### src/rtl/hamming_secded_decoder.sv
`default_nettype none
// ============================================================================
// Module   : hamming_secded_decoder
// Purpose  : Two-stage pipelined extended-Hamming (SECDED) decoder with
//            valid/ready flow control and saturating error counters.
// Revision : 1.0 - initial release
// ============================================================================
module hamming_secded_decoder #(
    parameter  int DATA_W = 8,
    parameter  int CNT_W  = 16,
    localparam int P      = (DATA_W <= 4)  ? 3 :
                            (DATA_W <= 11) ? 4 :
                            (DATA_W <= 26) ? 5 : 6,
    localparam int N      = DATA_W + P
) (
    input  logic              clk,
    input  logic              rst,
    input  logic [N:0]        in_codeword,
    input  logic              in_valid,
    output logic              in_ready,
    input  logic              correct_en,
    output logic [DATA_W-1:0] out_data,
    output logic              out_valid,
    input  logic              out_ready,
    output logic              out_err_single,
    output logic              out_err_multi,
    output logic [P-1:0]      out_syndrome,
    input  logic              cnt_clr,
    output logic [CNT_W-1:0]  cnt_single,
    output logic [CNT_W-1:0]  cnt_multi
);

    // Codeword index holding payload bit j (non-power-of-two positions, ascending).
    function automatic int data_pos(input int j);
        int k;
        int idx;
        k   = 0;
        idx = 0;
        for (int pos = 1; pos <= N; pos++) begin
            if ((pos & (pos - 1)) != 0) begin
                if (k == j) idx = pos - 1;
                k++;
            end
        end
        return idx;
    endfunction

    // ------------------------------------------------------------------
    // Flow control
    // ------------------------------------------------------------------
    logic r_s1_valid;
    logic r_out_valid;
    logic w_s2_load;
    logic w_s1_load;
    logic w_in_hs;
    logic w_out_hs;

    assign w_s2_load = ~r_out_valid | out_ready;
    assign w_s1_load = ~r_s1_valid | w_s2_load;
    assign in_ready  = w_s1_load & ~rst;
    assign w_in_hs   = in_valid & in_ready;
    assign w_out_hs  = r_out_valid & out_ready;

    // ------------------------------------------------------------------
    // Stage 1: syndrome, overall parity, raw payload extraction
    // ------------------------------------------------------------------
    logic [P-1:0]      w_syn_in;
    logic              w_par_in;
    logic [DATA_W-1:0] w_raw_in;
    logic [DATA_W-1:0] r_s1_raw;
    logic [P-1:0]      r_s1_syn;
    logic              r_s1_par;
    logic              r_s1_ce;

    always_comb begin
        w_syn_in = '0;
        for (int i = 0; i < N; i++) begin
            if (in_codeword[i]) w_syn_in = w_syn_in ^ P'(i + 1);
        end
    end

    assign w_par_in = ^in_codeword;

    always_ff @(posedge clk) begin
        if (rst) begin
            r_s1_valid <= 1'b0;
        end else if (w_s1_load) begin
            r_s1_valid <= in_valid;
        end
    end

    // Only payload positions are carried forward; check bits matter solely through s and p.
    always_ff @(posedge clk) begin
        if (w_in_hs) begin
            r_s1_raw <= w_raw_in;
            r_s1_syn <= w_syn_in;
            r_s1_par <= w_par_in;
            r_s1_ce  <= correct_en;
        end
    end

    // ------------------------------------------------------------------
    // Stage 2: classification and correction
    // ------------------------------------------------------------------
    logic              w_syn_nz;
    logic              w_syn_in_range;
    logic              w_single;
    logic              w_multi;
    logic              w_flip;
    logic [DATA_W-1:0] w_fixed;

    assign w_syn_nz       = |r_s1_syn;
    assign w_syn_in_range = int'(r_s1_syn) <= N;
    assign w_single       = r_s1_par & w_syn_in_range;
    assign w_multi        = (w_syn_nz & ~r_s1_par) | (r_s1_par & ~w_syn_in_range);
    assign w_flip         = w_single & r_s1_ce;

    for (genvar j = 0; j < DATA_W; j++) begin : g_data
        localparam int c_idx = data_pos(j);
        assign w_raw_in[j] = in_codeword[c_idx];
        assign w_fixed[j]  = r_s1_raw[j] ^ (w_flip & (r_s1_syn == P'(c_idx + 1)));
    end

    logic [DATA_W-1:0] r_out_data;
    logic              r_out_err_single;
    logic              r_out_err_multi;
    logic [P-1:0]      r_out_syndrome;

    always_ff @(posedge clk) begin
        if (rst) begin
            r_out_valid      <= 1'b0;
            r_out_data       <= '0;
            r_out_err_single <= 1'b0;
            r_out_err_multi  <= 1'b0;
            r_out_syndrome   <= '0;
        end else if (w_s2_load) begin
            r_out_valid <= r_s1_valid;
            if (r_s1_valid) begin
                r_out_data       <= w_fixed;
                r_out_err_single <= w_single;
                r_out_err_multi  <= w_multi;
                r_out_syndrome   <= r_s1_syn;
            end
        end
    end

    assign out_valid      = r_out_valid;
    assign out_data       = r_out_data;
    assign out_err_single = r_out_err_single;
    assign out_err_multi  = r_out_err_multi;
    assign out_syndrome   = r_out_syndrome;

    // ------------------------------------------------------------------
    // Saturating error counters; clear takes priority over increment
    // ------------------------------------------------------------------
    logic [CNT_W-1:0] r_cnt_single;
    logic [CNT_W-1:0] r_cnt_multi;

    always_ff @(posedge clk) begin
        if (rst || cnt_clr) begin
            r_cnt_single <= '0;
            r_cnt_multi  <= '0;
        end else begin
            if (w_out_hs && r_out_err_single && (r_cnt_single != '1))
                r_cnt_single <= r_cnt_single + CNT_W'(1);
            if (w_out_hs && r_out_err_multi && (r_cnt_multi != '1))
                r_cnt_multi <= r_cnt_multi + CNT_W'(1);
        end
    end

    assign cnt_single = r_cnt_single;
    assign cnt_multi  = r_cnt_multi;

endmodule
`default_nettype wire

### config.mk
export PLATFORM = ihp-sg13g2
export DESIGN_NAME = hamming_secded_decoder
export DESIGN_NICKNAME = d
export VERILOG_FILES = /design/src/rtl/hamming_secded_decoder.sv
export SDC_FILE = /design/constraint.sdc
export NUM_CORES = 1
export LEC_CHECK = 0
export BUFFER_PORTS_ARGS = -buffer_cell sg13g2_buf_2
export CAP_MARGIN = 25
export CORE_ASPECT_RATIO = 0.8
export CORE_UTILIZATION = 56
export DETAILED_ROUTE_END_ITERATION = 16
export PLACE_DENSITY = 0.82
export SYNTH_ARGS = -nofsm -noshare
export SYNTH_HDL_FRONTEND = slang
export SYNTH_SLANG_ARGS = --single-unit
export TNS_END_PERCENT = 10
### constraint.sdc
create_clock -name clk -period 1.33 [get_ports clk]
set_input_delay 0.0665 -clock clk [delete_from_list [all_inputs] [get_ports clk]]
set_output_delay 0.0665 -clock clk [all_outputs]
set_load 0.03 [all_outputs]
==> impl_metrics.env, run 1 <==
export IMPL_status="finished, violations left"
export IMPL_failed_checks="max-fanout violations"
export IMPL_diodes=0
export IMPL_hold_violations=0
export IMPL_finalClockSkew_ps=5.91
export IMPL_chipWidth_um=149
export IMPL_tns_ps=0
export IMPL_syn_area_um2=5860
export IMPL_path_class="reg2reg"
export IMPL_worstPathMaxFanout=6
export IMPL_clk_pin_slew_ps=30
export IMPL_rows=23
export IMPL_p_leak_nw=186
export IMPL_cp_end_kind="flop"
export IMPL_place_congestion=0.485
export IMPL_die_area_um2=18900
export IMPL_slew_viol_final=0
export IMPL_avgViaCountPerCell=5.27
export IMPL_cts_num_sinks=62
export IMPL_place_area_um2=6930
export IMPL_grt_max_degree=17
export IMPL_setup_violations=0
export IMPL_whs_path_depth=3
export IMPL_ir_drop_mv=11.4
export IMPL_r2r_setup_slack_ps=110
export IMPL_synth_top_cell_by_area="dfrbpq_1"
export IMPL_holdBufCountCts=11
export IMPL_synth_distinct_cells=26
export IMPL_hold_path_class="in2reg"
export IMPL_drt_iter0_drc=130
export IMPL_wl_mm=10.6
export IMPL_finalCoreUtilization_pct=76.1
export IMPL_critPathLaunchType="flop"
export IMPL_clockRootBuffer="buf_4"
export IMPL_rsz0062_at_grt="no"
export IMPL_core_area_um2=9890
export IMPL_tightest_slew_ps=280
export IMPL_rr_worst_depth=6
export IMPL_gr_total_overflow=0
export IMPL_pin_count=67
export IMPL_final_area_um2=7530
export IMPL_vias=2673
export IMPL_wl_per_cell_um=20.9
export IMPL_nets=526
export IMPL_ys_seq_area_share_pct=51.8
export IMPL_fmax_ghz=0.816
export IMPL_drive_gt1_share_pct=17.6
export IMPL_drv_fanout=1
export IMPL_crit_slowest_cell="dfrbpq_1"
export IMPL_avgSynthCellArea_um2=16.9
export IMPL_cap_violations=0
export IMPL_first_pass_iters=4
export IMPL_die_h_um=127
export IMPL_synth_top_area_share_pct=51.8
export IMPL_cts_resized_gates=0
export IMPL_ant_nets=0
export IMPL_max_slew_margin_pct=88.8
export IMPL_arrival_ps=1440
export IMPL_hpwl_mm=8.36
export IMPL_worstPathCellList="and4_1 -> nand4_1 -> buf_1 -> nor3_2 -> and4_1 -> nor3_2"
export IMPL_grt_pass1_vias=2741
export IMPL_critPathRequiredTime_ps=1540
export IMPL_track_usage_pct=7.93
export IMPL_tapCellCount=0
export IMPL_ys_warn_count=1
export IMPL_cts_setup_buffers=0
export IMPL_grt_pass1_wl_mm=16.9
export IMPL_power_density_nw_per_um2=613
export IMPL_fin_crit_sh_pct=92.1
export IMPL_clock_latency_ps=330
export IMPL_nFillCells=455
export IMPL_ys_ff_latch=62
export IMPL_post_route_min_period_ps=1220
export IMPL_synth_cells=346
export IMPL_clock_path_buffers=2
export IMPL_cpPeakStageDelay_ps=220
export IMPL_htree_levels=4
export IMPL_cts_tree="built"
export IMPL_area_growth_pct=28.3
export IMPL_antenna_found_initial=0
export IMPL_drc=0
export IMPL_start_util_pct=59.3
export IMPL_cts_buffers=17
export IMPL_portBuffers=66
export IMPL_synth_area_leaders="dfrbpq_1 (52%), xnor2_1 (8.9%), nor2_1 (6.2%)"
-- cells by family (layout without fill, tap and decap cells) --
family | count (synthesis) | in the layout | synth area share (%)
AND/OR/NAND/NOR | 159 | 159 | 24.1
flip-flops | 62 | 62 | 51.8
XOR/XNOR | 46 | 46 | 11.4
AO/OA/AOI/OAI | 35 | 35 | 5.57
buffers and inverters | 31 | 131 | 3.34
multiplexers | 12 | 12 | 3.71
other | 1 | 62 | 0.124
-- cell usage after synthesis --
library cell   n
dfrbpq_1      62
nor2_1        50
xnor2_1       36
nand2_1       30
nor3_1        25
a21oi_1       20
inv_1         18
o21ai_1       13
mux2_1        12
buf_1         11
xor2_1        10
and3_1         8
nand2b_1       7
nand3_1        7
nand4_1        7
nor2b_1        6
nor4_1         6
and4_1         5
nor3_2         3
and2_1         2
buf_2          2
or2_1          2
a21o_1         1
a221oi_1       1
nor4_2         1
tiehi          1
-- state kept, by name (all words and copies together) (netlist names) --
register / count
out_err_multi: 1
out_syndrome: 4
out_data: 8
r_s1_syn: 4
out_valid: 1
r_s1_raw: 8
r_s1_valid: 1
out_err_single: 1
cnt_single: 16
r_s1_ce: 1
r_s1_par: 1
cnt_multi: 16
-- final timing paths --
path | start | to
max | cnt_single[1] | cnt_single[14]
min | cnt_clr | cnt_multi[15]
max reg2reg | cnt_single[1] | cnt_single[14]
min reg2reg | out_data[6] | out_data[6]
-- cell usage in the layout (no fill, tap or decap), drive strengths merged --
| cell type | count |
|---|---|
| a21o | 1 |
| a21oi | 20 |
| a221oi | 1 |
| and2 | 2 |
| and3 | 8 |
| and4 | 5 |
| buf | 99 |
| dfrbpq | 62 |
| dlygate4sd3 | 12 |
| inv | 20 |
| mux2 | 12 |
| nand2 | 30 |
| nand2b | 7 |
| nand3 | 7 |
| nand4 | 7 |
| nor2 | 50 |
| nor2b | 6 |
| nor3 | 28 |
| nor4 | 7 |
| o21ai | 13 |
| or2 | 2 |
| tiehi | 62 |
| xnor2 | 36 |
| xor2 | 10 |
-- layout make-up --
class | count | area, um^2 | area share, %
Clock buffer | 17 | 392 | 5.21
Clock inverter | 2 | 10.9 | 0.145
Inverter | 18 | 98.0 | 1.30
Multi-Input combinational cell | 252 | 2620 | 34.9
Sequential cell | 62 | 3040 | 40.4
Tie cell | 62 | 450 | 5.98
Timing Repair Buffer | 94 | 914 | 12.2
-- worst max-delay path: cells and delay by family (launching register included) --
| kind | cells | cell delay (ps) |
|---|---|---|
| AND/OR/NAND/NOR | 5 | 740 |
| flip-flops | 1 | 220 |
| buffers and inverters | 1 | 140 |
-- through the flow --
stage / hold WS [ps] / std cells / setup slack, ps / total power, W
floorplan: 161 / 407 / 23.0 / 0.00305
global placement: 246 / 476 / 185 / 0.00316
detailed placement: 248 / 476 / 131 / 0.00318
CTS: 3.17 / 506 / 116 / 0.00462
global route: 31.4 / 507 / 39.1 / 0.00478
finish: 32.7 / 507 / 105 / 0.00461
-- report_power, final --
part	switching, W	internal, W
Sequential	0.0000895	0.00267
Clock	0.000513	0.000908
Combinational	0.000233	0.000194
-- layer usage --
metal	routed length [um]	GRT usage, %
Metal2	5720	19.5
Metal3	4750	12.9
Metal4	119	0
Metal5	0	0
No activity file was read; power rests on OpenSTA's default activity.
==> inputs of run 2 (changes only) <==
--- a/config.mk
+++ b/config.mk
@@ -11,6 +11,7 @@
 export CORE_UTILIZATION = 56
 export DETAILED_ROUTE_END_ITERATION = 16
 export PLACE_DENSITY = 0.82
+export SETUP_SLACK_MARGIN = 0.4
 export SYNTH_ARGS = -nofsm -noshare
 export SYNTH_HDL_FRONTEND = slang
 export SYNTH_SLANG_ARGS = --single-unit
==> impl_metrics.env, run 2 (same netlist as run 1, synthesis figures left out) <==
export IMPL_path_class="reg2reg"
export IMPL_p_leak_nw=165
export IMPL_final_common_cell="buf_2"
export IMPL_p_sw_share_pct=18.8
export IMPL_core_area_um2=9890
export IMPL_final_cells=566
export IMPL_post_route_min_period_ps=1170
export IMPL_grt_pass1_wl_mm=19.1
export IMPL_dp_cells=481
export IMPL_nFillCells=378
export IMPL_wl_mm=12.6
export IMPL_diodes=0
export IMPL_max_slew_margin_pct=90.2
export IMPL_grt_pass1_vias=2960
export IMPL_tns_ps=0
export IMPL_setup_violations=0
export IMPL_die_h_um=127
export IMPL_cts_num_sinks=62
export IMPL_clock_latency_ps=330
export IMPL_worstPathMaxFanout=5
export IMPL_portBuffers=66
export IMPL_multi_input_area_um2=2750
export IMPL_ir_drop_mv=12.1
export IMPL_nets=572
export IMPL_cts_tree="built"
export IMPL_fmax_ghz=0.855
export IMPL_cts_buffers=17
export IMPL_die_area_um2=18900
export IMPL_wl_per_cell_um=22.3
export IMPL_cp_end_kind="flop"
export IMPL_rows=23
export IMPL_hold_violations=0
export IMPL_avgViaCountPerCell=5.33
export IMPL_slew_viol_final=0
export IMPL_ant_nets=0
export IMPL_seq_area_um2=3080
export IMPL_hold_ws_ps=21.6
export IMPL_p_sw_w=0.000902
export IMPL_finalClockSkew_ps=9.83
export IMPL_clock_power_share_pct=33.0
export IMPL_vias=3016
export IMPL_worstPathCellList="and4_1 -> nand4_1 -> buf_4 -> buf_8 -> nor3_2 -> xnor2_1 -> nor2_1"
export IMPL_drive_gt1_share_pct=25.1
export IMPL_seqPwrFrac_pct=57.8
export IMPL_gr_total_overflow=0
export IMPL_first_pass_iters=5
export IMPL_rsz0062_at_grt="yes"
export IMPL_cap_violations=0
export IMPL_most_common_layout_cells="buf_2 (71), buf_1 (65), tiehi (62)"
export IMPL_pin_count=67
export IMPL_cpPeakStageDelay_ps=200
export IMPL_power_frac_comb_pct=9.2
export IMPL_chipWidth_um=149
export IMPL_grt_max_degree=17
export IMPL_critPathLaunchType="flop"
export IMPL_tightest_slew_ps=246
export IMPL_drt_iter0_drc=192
export IMPL_clk_pin_slew_ps=40
export IMPL_area_growth_pct=39.7
export IMPL_drc=0
export IMPL_critPathRequiredTime_ps=1540
export IMPL_internal_power_w=0.00390
export IMPL_start_util_pct=59.3
export IMPL_htree_levels=4
export IMPL_place_congestion=0.516
export IMPL_hold_path_class="in2reg"
export IMPL_hpwl_mm=8.70
export IMPL_power_density_nw_per_um2=586
export IMPL_fin_crit_sh_pct=87.9
export IMPL_clock_path_buffers=2
export IMPL_status="finished, violations left"
export IMPL_arrival_ps=1380
export IMPL_drv_fanout=1
export IMPL_failed_checks="max-fanout violations"
export IMPL_track_usage_pct=9.09
export IMPL_tapCellCount=0
export IMPL_antenna_found_initial=0
export IMPL_crit_slowest_cell="dfrbpq_2"
export IMPL_clockRootBuffer="buf_4"
run 2: power groups by stage:
| stage | clock network [W] | registers (W) | logic (W) |
|---|---|---|---|
| after floorplan | 0 | 0.00279 | 0.000268 |
| after global placement | 0 | 0.00279 | 0.000387 |
| after detailed placement | 0 | 0.00279 | 0.000401 |
| after CTS | 0.00160 | 0.00277 | 0.000436 |
| after global routing | 0.00169 | 0.00279 | 0.000488 |
| final | 0.00158 | 0.00277 | 0.000443 |
run 2: critical path, delay by kind of cell (launching register included):
kind | cells | cell delay [ps]
xor+xnor | 1 | 110
buf+inv | 2 | 210
flops | 1 | 200
simple gates | 4 | 530
run 2: path summary, 6_finish.rpt:
kind / startpoint / to / slack (ps) / cells after the start
setup / recovery: cnt_multi[2] / cnt_multi[11] / 160 / 7
hold / removal: out_ready / out_valid / 20 / 3
setup reg to reg: cnt_multi[2] / cnt_multi[11] / 160 / 7
hold reg to reg: out_syndrome[3] / out_syndrome[3] / 300 / 2
run 2: metrics by stage:
step / worst slack, ps / utilization [%] / total power, W / cell area (um^2)
6_report: 161 / 82.8 / 0.00480 / 8190
5_1_grt: 113 / 82.8 / 0.00497 / 8190
4_1_cts: 263 / 81.4 / 0.00481 / 8050
3_5_place_dp: 5.27 / 70.8 / 0.00319 / 7010
3_3_place_gp: 137 / 70.8 / 0.00317 / 7010
2_1_floorplan: 132 / - / 0.00305 / 6340
run 2: final cells by class:
class / instances / area share (%)
Clock buffer: 30 / 5.94
Clock inverter: 2 / 0.133
Inverter: 18 / 1.20
Multi-Input combinational cell: 252 / 33.6
Sequential cell: 62 / 37.6
Tie cell: 62 / 5.49
Timing Repair Buffer: 140 / 16.1
run 2: routing by layer:
layer   global-route usage (%)  vias to the layer above  routed length [um]
Metal1                       -                     1577                   -
Metal2                    24.1                     1329                6740
Metal3                    13.4                      110                5250
Metal4                  0.0973                        0                 650
Metal5                       0                        -                   0
run 2: repair_timing:
action | in CTS | in global routing
setup buffers | 32 | 10
cloned | 0 | 0
pin swaps | 17 | 10
endpoints found under the hold margin | 13 | 0
setup endpoints to repair | 58 | 61
gates resized for setup | 25 | 8
hold buffers | 11 | 0
==> inputs of run 3 (changes only) <==
--- a/config.mk
+++ b/config.mk
@@ -8,9 +8,10 @@
 export BUFFER_PORTS_ARGS = -buffer_cell sg13g2_buf_2
 export CAP_MARGIN = 25
 export CORE_ASPECT_RATIO = 0.8
-export CORE_UTILIZATION = 56
+export CORE_UTILIZATION = 57
+export CTS_BUF_LIST = sg13g2_buf_8
 export DETAILED_ROUTE_END_ITERATION = 16
-export PLACE_DENSITY = 0.82
+export PLACE_DENSITY = 0.83
 export SETUP_SLACK_MARGIN = 0.4
 export SYNTH_ARGS = -nofsm -noshare
 export SYNTH_HDL_FRONTEND = slang
==> impl_metrics.env, run 3 (same netlist as run 1, synthesis figures left out) <==
export IMPL_avgViaCountPerCell=5.28
export IMPL_portBuffers=66
export IMPL_critPathRequiredTime_ps=1430
export IMPL_core_area_um2=9810
export IMPL_die_h_um=126
export IMPL_finalClockSkew_ps=4.17
export IMPL_seq_area_um2=3090
export IMPL_track_usage_pct=8.35
export IMPL_hold_path_class="in2reg"
export IMPL_setup_violations=0
export IMPL_most_common_layout_cells="buf_2 (68), tiehi (62), nor2_1 (48)"
export IMPL_multi_input_area_um2=2720
export IMPL_wl_mm=11.6
export IMPL_final_common_cell="buf_2"
export IMPL_grt_max_degree=17
export IMPL_drt_iter0_drc=159
export IMPL_rsz0062_at_grt="yes"
export IMPL_hp_start="in_valid"
export IMPL_post_route_min_period_ps=1150
export IMPL_r2r_setup_slack_ps=180
export IMPL_wl_per_cell_um=21.4
export IMPL_area_growth_pct=33.6
export IMPL_first_pass_iters=4
export IMPL_status="finished, violations left"
export IMPL_ir_drop_mv=8.02
export IMPL_place_congestion=0.500
export IMPL_drv_fanout=1
export IMPL_arrival_ps=1250
export IMPL_slew_viol_final=0
export IMPL_tapCellCount=0
export IMPL_r2r_end="cnt_multi[5]"
export IMPL_grt_pass1_wl_mm=17.4
export IMPL_clock_latency_ps=220
export IMPL_start_util_pct=59.8
export IMPL_tns_ps=0
export IMPL_clk_pin_slew_ps=30
export IMPL_rows=23
export IMPL_fmax_ghz=0.872
export IMPL_hpwl_mm=8.46
export IMPL_vias=2864
export IMPL_failed_checks="max-fanout violations"
export IMPL_cts_buffers=17
export IMPL_tightest_slew_ps=250
export IMPL_nets=548
export IMPL_drc=0
export IMPL_pin_count=67
export IMPL_whs_path_depth=3
export IMPL_die_area_um2=18700
export IMPL_path_class="reg2reg"
export IMPL_hold_violations=0
export IMPL_reg2reg_from="cnt_multi[9]"
export IMPL_p_leak_nw=171
export IMPL_worstPathMaxFanout=6
export IMPL_critPathLaunchType="flop"
export IMPL_cts_num_sinks=62
export IMPL_antenna_found_initial=0
export IMPL_ant_nets=0
export IMPL_holdPathEnd="r_s1_valid"
export IMPL_cp_end_kind="flop"
export IMPL_cap_violations=0
export IMPL_grt_pass1_vias=2768
export IMPL_drive_gt1_share_pct=25.5
export IMPL_cts_tree="built"
export IMPL_diodes=0
export IMPL_max_slew_margin_pct=90.0
export IMPL_clock_path_buffers=2
export IMPL_clockRootBuffer="buf_8"
export IMPL_finalCoreUtilization_pct=79.9
export IMPL_nFillCells=405
export IMPL_rr_worst_depth=7
export IMPL_power_density_nw_per_um2=602
export IMPL_htree_levels=4
export IMPL_chipWidth_um=148
export IMPL_fin_crit_sh_pct=86.2
export IMPL_gr_total_overflow=0
[run 3: changes by cell type in the layout (fill, tap and decap cells not counted), sizes merged]
cell / before / now
dlygate4sd3: 11 / 0
buf: 159 / 133
inv: 20 / 33
[run 3: layout make-up]
class / instances / share of cell area [%]
sequential: 62 / 39.5
multi-input combinational: 252 / 34.7
timing repair buffer: 116 / 12.7
tie: 62 / 5.74
clock buffer: 17 / 5.12
inverter: 18 / 1.25
clock inverter: 15 / 1.04
[run 3: report_power, final]
group          switching, W  total, W  internal [W]
logic              0.000236  0.000416      0.000180
registers         0.0000903   0.00278       0.00269
clock network      0.000560   0.00152      0.000961
[run 3: critical path, cell delays in order, from the launching register on]
cell and delay [ps]:
dfrbpq_2 200, nand4_1 210, nor4_2 180, buf_2 160, buf_1 90, nor3_1 40
xnor2_1 90, nor2_1 50
[run 3: worst max path at each step]
stage | start | end
6_report | cnt_multi[9] | cnt_multi[5]
5_1_grt | cnt_multi[3] | cnt_multi[15]
4_1_cts | cnt_multi[12] | cnt_multi[6]
3_5_place_dp | out_valid | cnt_single[9]
3_3_place_gp | out_valid | cnt_single[14]
2_1_floorplan | out_valid | cnt_multi[12]
[run 3: repair_timing]
item                                    CTS  global route
resized for setup                        16            11
setup buffers                            14            17
pin swaps                                13            12
gates cloned                              0             0
hold buffers                              0             0
endpoints found under the setup margin   56            59
[run 3: metrics by stage]
step	hold WS (ps)	cells	total power, W	area [um^2]	setup slack, ps
after floorplan	161	407	0.00305	6340	132
after global placement	245	479	0.00317	6980	138
after detailed placement	246	479	0.00319	6980	112
after CTS	11.0	525	0.00472	7680	254
after global routing	26.8	542	0.00488	7830	146
final	18.1	542	0.00471	7830	183
[run 3: routing by layer]
layer	vias to the layer above	GRT usage, %	wire length (um)
Metal1	1526	-	-
Metal4	0	0	506
Metal2	1251	21.7	6230
Metal5	-	0	0
Metal3	87	12.8	4870
